--- config.mk ---
export PLATFORM = asap7
export DESIGN_NAME = id_ex_stage
export DESIGN_NICKNAME = d
export VERILOG_FILES = /design/src/rtl/id_ex_stage_pkg.sv /design/src/rtl/id_ex_stage_fwd_mux.sv /design/src/rtl/id_ex_stage.sv
export SDC_FILE = /design/constraint.sdc
export NUM_CORES = 1
export LEC_CHECK = 0
export CAP_MARGIN = 40
export CORE_MARGIN = 1
export CORE_UTILIZATION = 35
export CORNER = WC
export CTS_BUF_LIST = BUFx16f_ASAP7_75t_R
export DETAILED_ROUTE_END_ITERATION = 6
export DONT_BUFFER_PORTS = 1
export GPL_ROUTABILITY_DRIVEN = 0
export GPL_TIMING_DRIVEN = 0
export PLACE_DENSITY_LB_ADDON = 0.15
export RECOVER_POWER = 25
export SLEW_MARGIN = 25
export SYNTH_ARGS = -nofsm -noshare
export SYNTH_HDL_FRONTEND = slang
export SYNTH_HIERARCHICAL = 1
export SYNTH_MINIMUM_KEEP_SIZE = 0
export SYNTH_SLANG_ARGS = --single-unit
--- constraint.sdc ---
# times in ps, capacitances in fF
create_clock -name clk -period 380 [get_ports clk]
set_input_delay 38 -clock clk [delete_from_list [all_inputs] [get_ports clk]]
set_output_delay 38 -clock clk [all_outputs]
set_load 1 [all_outputs]
--- src/rtl/id_ex_stage_pkg.sv ---
// Shared definitions for the ID/EX pipeline register: default widths,
// control-bundle bit positions and ALU operation encodings.
package id_ex_stage_pkg;

    localparam int DEF_DATA_W = 32;
    localparam int DEF_ADDR_W = 5;
    localparam int CTRL_W     = 8;
    localparam int IMM_W      = 16;

    localparam int CTRL_REG_WRITE = 0;
    localparam int CTRL_MEM_READ  = 1;
    localparam int CTRL_MEM_WRITE = 2;
    localparam int CTRL_ALU_SRC   = 3;
    localparam int CTRL_REG_DST   = 4;
    localparam int CTRL_ZERO_EXT  = 5;
    localparam int CTRL_ALU_OP_LO = 6;
    localparam int CTRL_ALU_OP_HI = 7;

    typedef enum logic [1:0] {
        ALU_ADD   = 2'b00,
        ALU_SUB   = 2'b01,
        ALU_RTYPE = 2'b10,
        ALU_LOGIC = 2'b11
    } alu_op_e;

endpackage

--- src/rtl/id_ex_stage_fwd_mux.sv ---
// Operand bypass selector: register 0 reads as zero, the younger EX/MEM
// result wins over the writeback bus, otherwise the register-bank data.
module fwd_mux #(
    parameter int DATA_W = 32,
    parameter int ADDR_W = 5
) (
    input  logic [ADDR_W-1:0] i_src_addr,
    input  logic [DATA_W-1:0] i_rf_data,
    input  logic              i_exm_we,
    input  logic [ADDR_W-1:0] i_exm_addr,
    input  logic [DATA_W-1:0] i_exm_data,
    input  logic              i_wb_we,
    input  logic [ADDR_W-1:0] i_wb_addr,
    input  logic [DATA_W-1:0] i_wb_data,
    output logic [DATA_W-1:0] o_data
);

    always_comb begin
        o_data = i_rf_data;
        if (i_src_addr == '0)
            o_data = '0;
        else if (i_exm_we && (i_exm_addr == i_src_addr))
            o_data = i_exm_data;
        else if (i_wb_we && (i_wb_addr == i_src_addr))
            o_data = i_wb_data;
    end

endmodule

--- src/rtl/id_ex_stage.sv ---
// ID/EX pipeline register with operand bypass, flush/stall handling and a
// saturating bubble counter. Define ID_EX_FWD_EN to enable exm/wb bypassing.
module id_ex_stage
    import id_ex_stage_pkg::*;
#(
    parameter int DATA_W = DEF_DATA_W,
    parameter int ADDR_W = DEF_ADDR_W
) (
    input  logic              clk,
    input  logic              reset,
    input  logic              id_valid,
    input  logic [DATA_W-1:0] id_pc,
    input  logic [ADDR_W-1:0] id_rs,
    input  logic [ADDR_W-1:0] id_rt,
    input  logic [ADDR_W-1:0] id_rd,
    input  logic [IMM_W-1:0]  id_imm,
    input  logic [CTRL_W-1:0] id_ctrl,
    input  logic [DATA_W-1:0] rf_data_a,
    input  logic [DATA_W-1:0] rf_data_b,
    input  logic              wb_we,
    input  logic [ADDR_W-1:0] wb_addr,
    input  logic [DATA_W-1:0] wb_data,
    input  logic              exm_we,
    input  logic [ADDR_W-1:0] exm_addr,
    input  logic [DATA_W-1:0] exm_data,
    input  logic              stall,
    input  logic              flush,
    output logic              ex_valid,
    output logic [DATA_W-1:0] ex_pc,
    output logic [DATA_W-1:0] ex_op_a,
    output logic [DATA_W-1:0] ex_op_b,
    output logic [DATA_W-1:0] ex_imm,
    output logic [ADDR_W-1:0] ex_dest,
    output logic [ADDR_W-1:0] ex_rs,
    output logic [ADDR_W-1:0] ex_rt,
    output logic [CTRL_W-1:0] ex_ctrl,
    output logic [15:0]       bubble_cnt
);

    logic              w_exm_we;
    logic              w_wb_we;
    logic [DATA_W-1:0] w_op_a;
    logic [DATA_W-1:0] w_op_b;
    logic [DATA_W-1:0] w_imm;
    logic [ADDR_W-1:0] w_dest;
    logic [15:0]       w_bubble_next;
    logic              w_refresh_a;
    logic              w_refresh_b;

    logic              r_valid;
    logic [DATA_W-1:0] r_pc;
    logic [DATA_W-1:0] r_op_a;
    logic [DATA_W-1:0] r_op_b;
    logic [DATA_W-1:0] r_imm;
    logic [ADDR_W-1:0] r_dest;
    logic [ADDR_W-1:0] r_rs;
    logic [ADDR_W-1:0] r_rt;
    logic [CTRL_W-1:0] r_ctrl;
    logic [15:0]       r_bubble_cnt;

    // Without bypassing the write enables are tied off, which also disables hold-refresh.
`ifdef ID_EX_FWD_EN
    assign w_exm_we = exm_we;
    assign w_wb_we  = wb_we;
`else
    logic w_unused_we;
    assign w_exm_we    = 1'b0;
    assign w_wb_we     = 1'b0;
    assign w_unused_we = exm_we ^ wb_we;
`endif

    fwd_mux #(.DATA_W(DATA_W), .ADDR_W(ADDR_W)) u_fwd_a (
        .i_src_addr (id_rs),
        .i_rf_data  (rf_data_a),
        .i_exm_we   (w_exm_we),
        .i_exm_addr (exm_addr),
        .i_exm_data (exm_data),
        .i_wb_we    (w_wb_we),
        .i_wb_addr  (wb_addr),
        .i_wb_data  (wb_data),
        .o_data     (w_op_a)
    );

    fwd_mux #(.DATA_W(DATA_W), .ADDR_W(ADDR_W)) u_fwd_b (
        .i_src_addr (id_rt),
        .i_rf_data  (rf_data_b),
        .i_exm_we   (w_exm_we),
        .i_exm_addr (exm_addr),
        .i_exm_data (exm_data),
        .i_wb_we    (w_wb_we),
        .i_wb_addr  (wb_addr),
        .i_wb_data  (wb_data),
        .o_data     (w_op_b)
    );

    assign w_imm = id_ctrl[CTRL_ZERO_EXT] ? {{(DATA_W-IMM_W){1'b0}}, id_imm}
                                          : {{(DATA_W-IMM_W){id_imm[IMM_W-1]}}, id_imm};
    assign w_dest = id_ctrl[CTRL_REG_WRITE] ? (id_ctrl[CTRL_REG_DST] ? id_rd : id_rt) : '0;
    assign w_bubble_next = (r_bubble_cnt == 16'hFFFF) ? r_bubble_cnt : r_bubble_cnt + 16'd1;

    // A held instruction must not miss a result retiring while it waits.
    assign w_refresh_a = w_wb_we && (r_rs != '0) && (wb_addr == r_rs);
    assign w_refresh_b = w_wb_we && (r_rt != '0) && (wb_addr == r_rt);

    always_ff @(posedge clk) begin
        if (reset) begin
            r_valid      <= 1'b0;
            r_pc         <= '0;
            r_op_a       <= '0;
            r_op_b       <= '0;
            r_imm        <= '0;
            r_dest       <= '0;
            r_rs         <= '0;
            r_rt         <= '0;
            r_ctrl       <= '0;
            r_bubble_cnt <= '0;
        end else if (flush) begin
            r_valid      <= 1'b0;
            r_ctrl       <= '0;
            r_dest       <= '0;
            r_bubble_cnt <= w_bubble_next;
        end else if (stall) begin
            if (w_refresh_a)
                r_op_a <= wb_data;
            if (w_refresh_b)
                r_op_b <= wb_data;
        end else begin
            r_valid <= id_valid;
            r_pc    <= id_pc;
            r_op_a  <= w_op_a;
            r_op_b  <= w_op_b;
            r_imm   <= w_imm;
            r_dest  <= w_dest;
            r_rs    <= id_rs;
            r_rt    <= id_rt;
            r_ctrl  <= id_valid ? id_ctrl : '0;
            if (!id_valid)
                r_bubble_cnt <= w_bubble_next;
        end
    end

    assign ex_valid   = r_valid;
    assign ex_pc      = r_pc;
    assign ex_op_a    = r_op_a;
    assign ex_op_b    = r_op_b;
    assign ex_imm     = r_imm;
    assign ex_dest    = r_dest;
    assign ex_rs      = r_rs;
    assign ex_rt      = r_rt;
    assign ex_ctrl    = r_ctrl;
    assign bubble_cnt = r_bubble_cnt;

endmodule

--- asap7_excerpts/config.mk ---
# From asap7/config.mk (excerpt)
# A value set with ?= is a default, which the design's own settings replace.
export DONT_USE_CELLS          = *x1p*_ASAP7* *xp*_ASAP7*
export DONT_USE_CELLS          += SDF* ICG*
export IO_PLACER_H             ?= M4
export IO_PLACER_V             ?= M5
export MIN_ROUTING_LAYER       ?= M2
export MIN_CLK_ROUTING_LAYER   ?= M4
export MAX_ROUTING_LAYER       ?= M7
--- asap7_excerpts/tech.lef ---
# From asap7/lef/asap7_tech_1x_201209.lef (excerpt)
LAYER M1
  TYPE ROUTING ;
  DIRECTION VERTICAL ;
  PITCH 0.036 ;
  WIDTH 0.018 ;
END M1
LAYER M2
  TYPE ROUTING ;
  DIRECTION HORIZONTAL ;
  WIDTH 0.018 ;
  PITCH 0.045 0.036 ;
END M2
LAYER M3
  TYPE ROUTING ;
  DIRECTION VERTICAL ;
  PITCH 0.036 ;
  WIDTH 0.018 ;
END M3
LAYER M4
  TYPE ROUTING ;
  DIRECTION HORIZONTAL ;
  PITCH 0.048 ;
  WIDTH 0.024 ;
END M4
LAYER M5
  TYPE ROUTING ;
  DIRECTION VERTICAL ;
  PITCH 0.048 ;
  WIDTH 0.024 ;
END M5
LAYER M6
  TYPE ROUTING ;
  DIRECTION HORIZONTAL ;
  PITCH 0.064 ;
  WIDTH 0.032 ;
END M6
LAYER M7
  TYPE ROUTING ;
  DIRECTION VERTICAL ;
  PITCH 0.064 ;
  WIDTH 0.032 ;
  TYPE ROUTING ;
  DIRECTION VERTICAL ;
END M7
# From asap7/lef/asap7sc7p5t_28_R_1x_220121a.lef (excerpt)
SITE asap7sc7p5t
  CLASS CORE ;
  SIZE 0.054 BY 0.270 ;
END asap7sc7p5t
--- asap7_excerpts/setRC.tcl ---
# From asap7/setRC.tcl (excerpt)
# kohm/um and fF/um, for estimates until the routed wires are extracted.
set_layer_rc -layer M2 -resistance 4.62311E-02 -capacitance 1.84542E-01
set_layer_rc -layer M3 -resistance 3.63251E-02 -capacitance 1.53955E-01
set_layer_rc -layer M4 -resistance 2.03083E-02 -capacitance 1.89434E-01
set_layer_rc -layer M5 -resistance 1.93005E-02 -capacitance 1.71593E-01
set_layer_rc -layer M6 -resistance 1.18619E-02 -capacitance 1.76146E-01
set_layer_rc -layer M7 -resistance 1.25311E-02 -capacitance 1.47030E-01
set_wire_rc -signal -resistance 3.23151E-02 -capacitance 1.73323E-01
set_wire_rc -clock -resistance 5.13971E-02 -capacitance 1.44549E-01
--- asap7_excerpts/cells.lib ---
/* Excerpt of the cell library that the flow read, with its values unchanged. Cells: for some kinds
   of gate, the type with the most total area after synthesis (run 1). It also covers part of the
   worst setup path after layout (run 1). Some of that path's arcs have their delay table, with only
   the index points near the path's slews and loads. Units and nominal conditions, the same in each
   file, are given once. Everything else is left out. */
/* asap7/lib/NLDM/asap7sc7p5t_INVBUF_RVT_SS_nldm_220122.lib.gz */
library (asap7sc7p5t_INVBUF_RVT_SS_nldm_211120) {
  delay_model : table_lookup;
  capacitive_load_unit (1,ff);
  leakage_power_unit : "1pW";
  time_unit : "1ps";
  voltage_unit : "1V";
  input_threshold_pct_fall : 50;
  input_threshold_pct_rise : 50;
  nom_temperature : 100;
  nom_voltage : 0.63;
  output_threshold_pct_fall : 50;
  output_threshold_pct_rise : 50;
  slew_lower_threshold_pct_fall : 10;
  slew_lower_threshold_pct_rise : 10;
  slew_upper_threshold_pct_fall : 90;
  slew_upper_threshold_pct_rise : 90;
  operating_conditions (PVT_0P63V_100C) {
    process : 1;
    temperature : 100;
    voltage : 0.63;
  }
  lu_table_template (delay_template_7x7_x1) {
    variable_1 : input_net_transition;
    variable_2 : total_output_net_capacitance;
  }
  cell (BUFx12f_ASAP7_75t_R) {
    area : 0.26244;
    pin (Y) {
      direction : output;
      function : "A";
      timing () {
        related_pin : "A";
        timing_sense : positive_unate;
        timing_type : combinational;
        cell_fall (delay_template_7x7_x1) {
          index_1 ("40, 80");
          index_2 ("5.76, 11.52");
          values ( \
            "35.9052, 39.4659", \
            "45.8674, 49.6192" \
          );
        }
      }
    }
    pin (A) {
      direction : input;
      capacitance : 2.17579;
    }
  }
  cell (BUFx2_ASAP7_75t_R) {
    area : 0.0729;
    leakage_power () {
      value : 1885.9;
    }
    pin (Y) {
      direction : output;
      function : "A";
    }
    pin (A) {
      direction : input;
      capacitance : 0.5065;
    }
  }
}
/* asap7/lib/NLDM/asap7sc7p5t_OA_RVT_SS_nldm_211120.lib.gz */
library (asap7sc7p5t_OA_RVT_SS_nldm_211120) {
  cell (OA211x2_ASAP7_75t_R) {
    area : 0.11664;
    leakage_power () {
      value : 2244.72;
    }
    pin (Y) {
      direction : output;
      function : "(A1 * B * C) + (A2 * B * C)";
    }
    pin (A1) {
      direction : input;
      capacitance : 0.452518;
    }
    pin (A2) {
      direction : input;
      capacitance : 0.481403;
    }
    pin (B) {
      direction : input;
      capacitance : 0.364942;
    }
    pin (C) {
      direction : input;
      capacitance : 0.375156;
    }
  }
}
/* asap7/lib/NLDM/asap7sc7p5t_SEQ_RVT_SS_nldm_220123.lib */
library (asap7sc7p5t_SEQ_RVT_SS_nldm_220123) {
  lu_table_template (delay_template_7x7) {
    variable_1 : input_net_transition;
    variable_2 : total_output_net_capacitance;
  }
  cell (DFFHQNx1_ASAP7_75t_R) {
    area : 0.2916;
    leakage_power () {
      value : 3148.24;
    }
    pin (QN) {
      direction : output;
      function : "IQN";
      timing () {
        related_pin : "CLK";
        timing_sense : non_unate;
        timing_type : rising_edge;
        cell_fall (delay_template_7x7) {
          index_1 ("5, 10, 20, 40");
          index_2 ("1.44, 2.88");
          values ( \
            "77.2515, 90.3294", \
            "79.0601, 92.1511", \
            "82.6789, 95.7604", \
            "89.5065, 102.591" \
          );
        }
      }
    }
    pin (CLK) {
      direction : input;
      capacitance : 0.446638;
    }
    pin (D) {
      direction : input;
      capacitance : 0.524726;
    }
    ff (IQN,IQNN) {
      clocked_on : "CLK";
      next_state : "!D";
    }
  }
}
/* asap7/lib/NLDM/asap7sc7p5t_SIMPLE_RVT_SS_nldm_211120.lib.gz */
library (asap7sc7p5t_SIMPLE_RVT_SS_nldm_211120) {
  lu_table_template (delay_template_7x7_x1) {
    variable_1 : input_net_transition;
    variable_2 : total_output_net_capacitance;
  }
  cell (AND3x2_ASAP7_75t_R) {
    area : 0.10206;
    pin (Y) {
      direction : output;
      function : "(A * B * C)";
      timing () {
        related_pin : "C";
        timing_sense : positive_unate;
        timing_type : combinational;
        cell_rise (delay_template_7x7_x1) {
          index_1 ("10, 20, 40");
          index_2 ("1.44, 2.88");
          values ( \
            "42.6967, 49.3225", \
            "44.7684, 51.4141", \
            "48.6515, 55.1477" \
          );
        }
      }
    }
    pin (A) {
      direction : input;
      capacitance : 0.548068;
    }
    pin (B) {
      direction : input;
      capacitance : 0.509482;
    }
    pin (C) {
      direction : input;
      capacitance : 0.542222;
    }
  }
  cell (NAND3x2_ASAP7_75t_R) {
    area : 0.2916;
    pin (Y) {
      direction : output;
      function : "(!A) + (!B) + (!C)";
      timing () {
        related_pin : "B";
        timing_sense : negative_unate;
        timing_type : combinational;
        cell_rise (delay_template_7x7_x1) {
          index_1 ("10, 20");
          index_2 ("1.44, 2.88");
          values ( \
            "19.8381, 24.7408", \
            "23.1316, 28.1018" \
          );
        }
      }
    }
    pin (A) {
      direction : input;
      capacitance : 2.46724;
    }
    pin (B) {
      direction : input;
      capacitance : 2.40927;
    }
    pin (C) {
      direction : input;
      capacitance : 2.20627;
    }
  }
  cell (OR4x2_ASAP7_75t_R) {
    area : 0.11664;
    pin (Y) {
      direction : output;
      function : "(A) + (B) + (C) + (D)";
      timing () {
        related_pin : "B";
        timing_sense : positive_unate;
        timing_type : combinational;
        cell_fall (delay_template_7x7_x1) {
          index_1 ("40, 80");
          index_2 ("2.88, 5.76, 11.52");
          values ( \
            "81.2867, 92.6951, 111", \
            "89.7915, 101.132, 119.363" \
          );
        }
      }
      timing () {
        related_pin : "C";
        timing_sense : positive_unate;
        timing_type : combinational;
        cell_fall (delay_template_7x7_x1) {
          index_1 ("10, 20, 40, 80");
          index_2 ("2.88, 5.76");
          values ( \
            "77.8912, 89.338", \
            "79.7931, 91.2368", \
            "83.1875, 94.6419", \
            "90.0424, 101.42" \
          );
        }
      }
    }
    pin (A) {
      direction : input;
      capacitance : 0.552405;
    }
    pin (B) {
      direction : input;
      capacitance : 0.507768;
    }
    pin (C) {
      direction : input;
      capacitance : 0.505396;
    }
    pin (D) {
      direction : input;
      capacitance : 0.523285;
    }
  }
}
After elaboration in Yosys (flattened, before gate mapping)
Index checks and enable logic that the tools add are counted.
{ "op_classes": {"n_mux": 12, "n_reduce_logical": 5, "eq_ne": 3, "bitwise_logic": 2, "n_addsub": 1} }
{ "ops": {"columns": ["op", "n"], "rows": [
  ["32-bit 2-to-1 mux", 5],
  ["16-bit 2-to-1 mux", 4],
  ["16-bit by 1-bit adder with 16-bit output, second input constant", 1],
  ["16-bit equality test, second input constant", 1],
  ["5-bit zero test", 2],
  ["5-bit 2-to-1 mux", 2],
  ["8-bit 2-to-1 mux", 1],
  ["2-bit by 1-bit != test with 1-bit output, second input constant", 2],
  ["2-bit AND reduction", 2],
  ["1-bit NOT", 2],
  ["2-bit OR reduction", 1]
]} }
{ "word_totals": {"out_inout_bits": 168, "ff_bits": 168, "inputBits": 216} }

Logic depth before layout (Yosys ltp)
Gate-level depths: netlist (run 1).
{ "logic_depth": {"ltp_word": 5, "ltp_mapped": 10, "mapped_depth_nobuf": 7} }

Cells and area by module
The synthesis (run 1) kept the hierarchy.
{ "by_module_without_submodules": {"columns": ["module", "cells_each", "n_inst", "seq_area_each_um2", "area_each_um2"], "rows": [
  ["id_ex_stage", 873, 1, 44.615, 104.057],
  ["fwd_mux", 171, 2, 0.000, 20.295]
]} }

Worst setup path after synthesis (run 1)
Ideal clock, no wire load.
{ "synth_path": {"kind": "register -> register", "from": "reg r_bubble_cnt[3] (netlist: bubble_cnt[3])", "to": "reg r_bubble_cnt[6] (netlist: bubble_cnt[6])", "t_arrival_ps": 395.5, "setup_slack_ps": -44.7, "required_ps": 350.8, "setup_ps": 29.2, "path_buffers": 2, "path_stages_with_launch": 7, "period_less_slack_ps": 424.7, "path_cell_list": "DFFHQNx1 -> OR5x1 -> BUFx6f -> OR4x2 -> BUFx12f -> NAND3x2 -> AND3x2"} }
{ "synth_between": {"elab_chain_cells": 5, "elab_cells_between_ends": 6} }
{ "synth_rtl": {"columns": ["item", "line", "source"], "rows": [
  ["from (decl)", "id_ex_stage.sv:59", "logic [15:0] r_bubble_cnt;"],
  ["from (signal assigned)", "id_ex_stage.sv:121", "r_bubble_cnt <= w_bubble_next;"],
  ["from (signal assigned)", "id_ex_stage.sv:138", "r_bubble_cnt <= w_bubble_next;"],
  ["16-bit by 1-bit adder with 16-bit output / 16-bit equality test (equally long branches)", "id_ex_stage.sv:99", "assign w_bubble_next = (r_bubble_cnt == 16'hFFFF) ? r_bubble_cnt : r_bubble_cnt + 16'd1;"],
  ["16-bit 2-to-1 mux (*)", "id_ex_stage.sv:99", null],
  ["16-bit 2-to-1 mux", "id_ex_stage.sv:137", "if (!id_valid)"],
  ["16-bit 2-to-1 mux", "id_ex_stage.sv:122", "end else if (stall) begin"],
  ["16-bit 2-to-1 mux (*)", "id_ex_stage.sv:117", "end else if (flush) begin"]
]} }
Every way passes the cells marked *; elsewhere a longest branch is shown, timed or not. The select of a mux whose other input is x is not followed.
A chain may end at the register's enable or synchronous reset.

Final worst setup path (run 1)
{ "layout_path": {"from": "reg r_bubble_cnt[13] (netlist: bubble_cnt[13])", "to": "reg r_bubble_cnt[2] (netlist: bubble_cnt[2])"} }
{ "layout_between": {"elab_chain_cells": 5} }
{ "layout_rtl": {"columns": ["item", "line"], "rows": [
  ["16-bit equality test (*)", "id_ex_stage.sv:99"],
  ["16-bit 2-to-1 mux (*)", "id_ex_stage.sv:99"],
  ["16-bit 2-to-1 mux", "id_ex_stage.sv:137"],
  ["16-bit 2-to-1 mux", "id_ex_stage.sv:122"],
  ["16-bit 2-to-1 mux (*)", "id_ex_stage.sv:117"]
]} }
Marked as above.

Cells and area after synthesis (run 1), for the excerpt's cell types
{ "synth_cell_usage": {"columns": ["cell_type", "n", "area_um2"], "rows": [
  ["DFFHQNx1", 153, 44.615],
  ["OA211x2", 189, 22.045],
  ["BUFx2", 225, 16.402],
  ["OR4x2", 6, 0.700],
  ["AND3x2", 6, 0.612],
  ["NAND3x2", 2, 0.583],
  ["BUFx12f", 1, 0.262],
  ["types not in the excerpt (34)", 633, 59.428],
  ["total", 1215, 144.648]
]} }

Worst setup path after layout (run 1), arc by arc
Extracted parasitics: loads include the wires, and delays are computed at the effective capacitance, not at the whole load.
{ "layout_path_start": {"kind": "register -> register", "launch_clock_arrival_ps": 85.9} }
{ "layout_path_arcs": {"columns": ["cell_type", "arc", "edges", "wire_delay_in_ps", "input_transition_ps", "fanout", "load_fF", "cell_delay_ps", "t_out_ps"], "rows": [
  ["DFFHQNx1", "CLK->QN", "rise->fall", 0.0, 18.9, 4, 2.52, 92.0, 177.9],
  ["OR4x2", "B->Y", "fall->fall", 0.2, 51.9, 5, 3.54, 86.3, 264.4],
  ["OR4x2", "C->Y", "fall->fall", 0.5, 40.0, 4, 5.35, 92.6, 357.5],
  ["BUFx12f", "A->Y", "fall->fall", 0.9, 50.3, 5, 10.56, 41.0, 399.4],
  ["NAND3x2", "B->Y", "fall->rise", 1.4, 19.6, 2, 1.21, 22.2, 423.1],
  ["AND3x2", "C->Y", "rise->rise", 0.1, 33.3, 1, 0.61, 43.6, 466.7]
]} }
{ "layout_capture": {"t_arrival_ps": 466.8, "required_ps": 443.2, "setup_slack_ps": -23.5} }

==> results of run 1 <==
registers in the layout (all words and copies together), names as in the netlist:
name,flops
ex_valid,1
ex_op_b,32
ex_imm,17
ex_dest,5
ex_op_a,32
ex_rs,5
ex_rt,5
ex_pc,32
ex_ctrl,8
bubble_cnt,16
cells in the mapped netlist:
library cell / number / area (um^2)
BUFx2: 225 / 16.4
OA211x2: 189 / 22.0
INVx1: 169 / 7.39
DFFHQNx1: 153 / 44.6
OR3x1: 125 / 10.9
AND2x2: 84 / 7.35
BUFx6f: 68 / 9.91
AO221x1: 60 / 8.75
AO21x1: 16 / 1.40
AO22x1: 15 / 1.97
NOR2x1: 12 / 1.05
XOR2x2: 10 / 1.60
NAND2x1: 7 / 0.612
AND3x1: 6 / 0.525
AND3x2: 6 / 0.612
BUFx5: 6 / 0.700
OR4x2: 6 / 0.700
AOI21x1: 5 / 0.583
NOR3x1: 5 / 0.802
OR4x1: 5 / 0.510
AO221x2: 4 / 0.642
INVx2: 4 / 0.233
XNOR2x2: 4 / 0.642
AND5x1: 3 / 0.350
OR2x2: 3 / 0.262
AO222x2: 2 / 0.350
AO31x2: 2 / 0.467
AOI211x1: 2 / 0.350
NAND3x2: 2 / 0.583
OA21x2: 2 / 0.204
OA222x2: 2 / 0.350
OAI21x1: 2 / 0.233
OR5x1: 2 / 0.233
OR5x2: 2 / 0.262
AO211x2: 1 / 0.233
AO21x2: 1 / 0.102
BUFx12f: 1 / 0.262
BUFx4f: 1 / 0.117
NAND3x1: 1 / 0.160
OR3x2: 1 / 0.102
TIELOx1: 1 / 0.0437
metal layers:
metal	GRT usage, %	vias to the layer above	share of wire [%]
M3	18.7	874	41
M6	0.0992	0	0.088
M4	7.24	313	14
M7	0	-	0
M1	-	4132	-
M5	5.70	4	9.0
M2	21.6	5695	36
cells by family (layout without fill, tap and decap cells):
family	after synthesis	count (layout)	share of synthesized area, %
xor+xnor	14	14	1.55
compound gates	303	303	26.0
buf+inv	474	542	24.2
other cells	1	4	0.0302
flops	153	153	30.8
simple gates	270	270	17.3
through the flow:
step	util, %	power, uW	cells	cell area, um^2	hold WS [ps]
after floorplan	-	611	1218	145	71.1
after detailed placement	37.0	636	1366	150	76.2
after CTS	39.8	1130	1427	161	1.60
after global placement	37.0	636	1366	150	74.5
after global routing	39.9	1160	1434	161	0.241
final	39.9	1130	1434	161	6.32
power by group:
group	total (uW)	internal [uW]	switching, uW
logic	219	128	89.4
registers	410	404	5.69
clock network	497	300	196
worst max-delay path, cell delays in order (launching register included):
cell and delay [ps]:
DFFHQNx1 92, OR4x2 86, OR4x2 93, BUFx12f 41, NAND3x2 22, AND3x2 44
what timing repair did:
item / CTS / global route
pin swaps: 11 / 7
gates cloned: 1 / 0
resized for setup: 3 / 0
setup buffers: 18 / 8
hold buffers: 11 / 0
setup endpoints to repair: 15 / 16
endpoints found under the hold margin: 10 / 0
cell type report:
class | instances | area [um^2] | area share [%]
Timing Repair Buffer | 38 | 3.00 | 1.86
Tie cell | 4 | 0.175 | 0.108
Buffer | 299 | 27.7 | 17.2
Tap cell | 148 | 4.32 | 2.68
Clock buffer | 20 | 6.42 | 3.98
Inverter | 173 | 7.63 | 4.73
Clock inverter | 12 | 2.38 | 1.47
Sequential cell | 153 | 44.6 | 27.7
Multi-Input combinational cell | 587 | 65.1 | 40.4
final timing paths:
kind / start / slack (ps) / end / cells after the start
worst max-delay path: bubble_cnt[13] / -24 / bubble_cnt[2] / 5
worst min-delay path: id_ctrl[2] / 6 / ex_ctrl[2] / 3
worst min register to register: bubble_cnt[15] / 86 / bubble_cnt[15] / 1
worst max register to register: bubble_cnt[13] / -24 / bubble_cnt[2] / 5
==> flow_summary.yaml, run 1 <==
outcome:
  outcome: "finished, violations left"
  violations: "negative setup slack"
timing:
  fin_crit_ps: 404
  tns_ps: -156
  finalCritPeriodShare_pct: 106
  maxSlewHeadroom_pct: 53.0
  fin_ws_ps: -23.5
  finClkSkew_ps: 6.44
  fmax_mhz: 2480
  finalHoldViolations: 0
  setup_viol: 10
  worst_slew_pin_slew_ps: 151
  rsz0062_at_grt: "true"
  slew_viol_final: 0
critical_path:
  critical_path_required_ps: 443
  crit_arrival_ps: 467
  critPathMaxFanout: 5
  crit_type: "reg2reg"
  cp-start-kind: "flop"
  endpoint_kind: "flop"
layout:
  nFillCells: 2121
  nets: 1489
  final_cell_mix: "BUFx2 (248), OA211x2 (189), INVx1 (169)"
  final_common_cell: "BUFx2"
  drive_gt1_share_pct: 54.1
  area_growth_pct: 11.5
  diodes: 0
synthesis:
  yosys_warnings: 34
  yosysUniqueCellTypes: 41
  postSynthCellCount: 1215
  ys_seq_area_share_pct: 30.8
  syn_area_um2: 145
  synth.avg_cell_area_um2: 0.119
  synth_seq_cells: 153
grt:
  grt_pass1_wl_um: 6300
  track_usage_pct: 10.7
  grt_pass1_vias: 9836
  grt-ovfl-total: 0
  grt_max_degree: 17
routing:
  drc: 0
  routed-wl-m3_um: 1870
  wl_m2_um: 1630
  detail_route.iter0.violations: 285
  post_drt_via_cell_ratio: 7.68
  drt_wl_total_um: 4530
  dr.pass1.iters: 4
  via_count: 11000
  wl_per_cell_um: 3.16
  m4_length_um: 616
  postRouteAntennaNets: 0
run:
  max-cap-violations: 0
cts:
  numCtsBuffers: 17
  clock_path_buffers: 2
  root_buffer: "BUFx16f"
  cts.sinks: 153
  cts.clk_slew.worst_paths_ps: 20
  h-tree-depth: 4
  insertion_delay_ps: 86
  tritoncts: "built"
floorplan:
  die_area_um2: 499
  dieHeight_um: 22.3
  ioPinCount: 384
  rows: 74
  core_area_um2: 405
  initial_utilization_pct: 35.8
  die_w_um: 22.3
placed_design:
  dpl.hpwl_um: 3550
  portBuffers: 0
  dp_slack_ps: -54.6
pwr:
  irDropWorstVdd_uv: 3330
  p_leak_uw: 2.11
  power_density_nw_per_um2: 6980
worst_hold_path:
  hold_path_class: "in2reg"
Note: power is estimated with default switching activity, not from simulation.
==> run 2, diff against run 1 <==
ABC_AREA = 1   (was default)
CTS_BUF_LIST = default   (was BUFx16f_ASAP7_75t_R)
SKIP_CTS_REPAIR_TIMING = 1   (was default)
==> run 2 against run 1 <==
Net effect: the flow finishes with violations (negative hold slack); non-clock buffer count grew 35; routed wire length shrank 6.5%; design area grew 6.6%; largest power group is now sequential cells; global-route usage shrank 0.75 points; flip-flop and latch count is the same; critical endpoint is now bubble_cnt[8].
==> flow_summary.yaml, run 2 <==
layout:
  nFillCells: 2184
  ff_latch_area_um2: 44.6
  diodes: 0
  multi_input_area_um2: 78.9
  final_common_cell: "BUFx2"
  drive_gt1_share_pct: 50.9
  area_growth_pct: 21.3
  final_cell_mix: "BUFx2 (335), OA21x2 (244), INVx1 (165)"
  nets: 1639
  fin_area_um2: 172
synthesis:
  yosys_warnings: 34
  synth_common_cells: "OA21x2 (244), INVx1 (167), DFFHQNx1 (153)"
  synth_top_area_share_pct: 31.5
  synth.avg_cell_area_um2: 0.126
  yosysUniqueCellTypes: 35
  synthMostInstantiatedCell: "OA21x2"
  async_reset_ff_share_pct: 0
  ys_seq_area_share_pct: 31.5
  postSynthCellCount: 1127
  synth_top_flop_cell: "DFFHQNx1"
  synth_seq_cells: 153
  syn_area_um2: 142
  synthTopCellsByArea: "DFFHQNx1 (31%), OA21x2 (18%), OAI21x1 (12%)"
  yosysTopAreaCell: "DFFHQNx1"
timing:
  worst_slew_pin_slew_ps: 109
  rsz0062_at_grt: "false"
  maxSlewHeadroom_pct: 65.8
  finClkSkew_ps: 7.18
  slew_viol_final: 0
  fin_crit_ps: 361
  fmax_mhz: 2770
  finalCritPeriodShare_pct: 95.1
  hold_ws_ps: -70.4
  tns_ps: 0
  finalHoldViolations: 91
  setup_viol: 0
  fin_ws_ps: 18.6
routing:
  postRouteAntennaNets: 0
  wl_per_cell_um: 2.67
  dr.pass1.iters: 4
  post_drt_via_cell_ratio: 6.89
  detail_route.iter0.violations: 133
  drt_wl_total_um: 4230
  drc: 0
  via_count: 10900
critical_path:
  critPathMaxFanout: 7
  crit_type: "reg2reg"
  endpoint_kind: "flop"
  cp-start-kind: "flop"
  critical_path_required_ps: 500
  crit_arrival_ps: 481
cts:
  h-tree-depth: 4
  tritoncts: "built"
  numCtsBuffers: 17
  insertion_delay_ps: 130
  root_buffer: "BUFx4"
  cts.clk_slew.worst_paths_ps: 24
  cts.sinks: 153
  clock_path_buffers: 2
floorplan:
  initial_utilization_pct: 35.3
  dieHeight_um: 22.1
  die_w_um: 22.1
  core_area_um2: 401
  rows: 74
  die_area_um2: 490
  ioPinCount: 384
pwr:
  irDropWorstVdd_uv: 2480
  p_leak_uw: 2.34
  power_density_nw_per_um2: 5830
  total_power_uw: 1000
placed_design:
  dp_slack_ps: 2.84
  postPlaceCellArea_um2: 146
  portBuffers: 0
  dpl.hpwl_um: 3300
outcome:
  outcome: "finished, violations left"
  violations: "negative hold slack"
grt:
  grt-ovfl-total: 0
  grt_max_degree: 18
  grt_pass1_wl_um: 5730
  track_usage_pct: 9.95
  grt_pass1_vias: 9161
run:
  max-cap-violations: 0
worst_hold_path:
  hold_path_class: "in2reg"
## run 2: cell count changes in the layout (fill, tap and decap cells not counted), sizes merged, moves of 24 or more
cell	before	now
AO221	64	0
OA21	2	244
AND2	84	23
OA211	189	1
OR3	126	0
BUF	357	398
NAND2	7	31
NOR2	12	42
AOI21	5	140
OAI21	2	144
## run 2: cells by family after synthesis
logic type                count (synthesis)  share of synthesized area (%)
AOI/OAI and AO/OA                       544                           42.3
buffers and inverters                   271                           13.0
xor gates and xnor gates                 27                           3.20
DFF                                     153                           31.5
and+or+nand+nor                         131                           10.0
other                                     1                         0.0308
## run 2: layout make-up
type,instances,area share (%)
Tie cell,6,0.153
Multi-Input combinational cell,702,45.9
Sequential cell,153,25.9
Tap cell,148,2.51
Buffer,100,6.23
Clock buffer,26,2.91
Clock inverter,6,0.432
Timing Repair Buffer,272,11.5
Inverter,171,4.41
## run 2: path summary, 6_finish.rpt
path                        from             end  slack, ps  depth (start not counted)
setup / recovery   bubble_cnt[0]   bubble_cnt[8]         19                          7
hold / removal             reset   bubble_cnt[1]        -70                          2
setup reg to reg   bubble_cnt[0]   bubble_cnt[8]         19                          7
hold reg to reg   bubble_cnt[11]  bubble_cnt[11]         85                          1
## run 2: power breakdown
group | switching (uW) | internal, uW
clock network | 155 | 218
registers | 6.08 | 402
logic | 106 | 115
total | 266 | 735
## run 2: per-stage QoR
step                      std cells  hold slack, ps  util [%]
after CTS                      1312            -115      37.9
after global routing           1584           -80.8      42.8
after floorplan                1132            29.3         -
final                          1584           -70.4      42.8
after global placement         1280            30.2      36.5
after detailed placement       1280            30.3      36.5
## run 2: routing by layer
metal	vias to the layer above	global-route usage, %	wire length (um)
M1	4271	-	-
M2	5744	20.7	1570
M3	668	16.6	1740
M4	234	7.32	602
M5	0	5.25	316
M6	0	0	0
M7	-	0	0
## run 2: worst max-delay path, cell delays in order (launching register included)
cell and delay (ps):
DFFHQNx1 92, NOR2x2 34, NAND2x2 49, NOR2x1 38, NAND2x2 36, NOR2x2 44, OAI21x1 32, NOR2x1 23
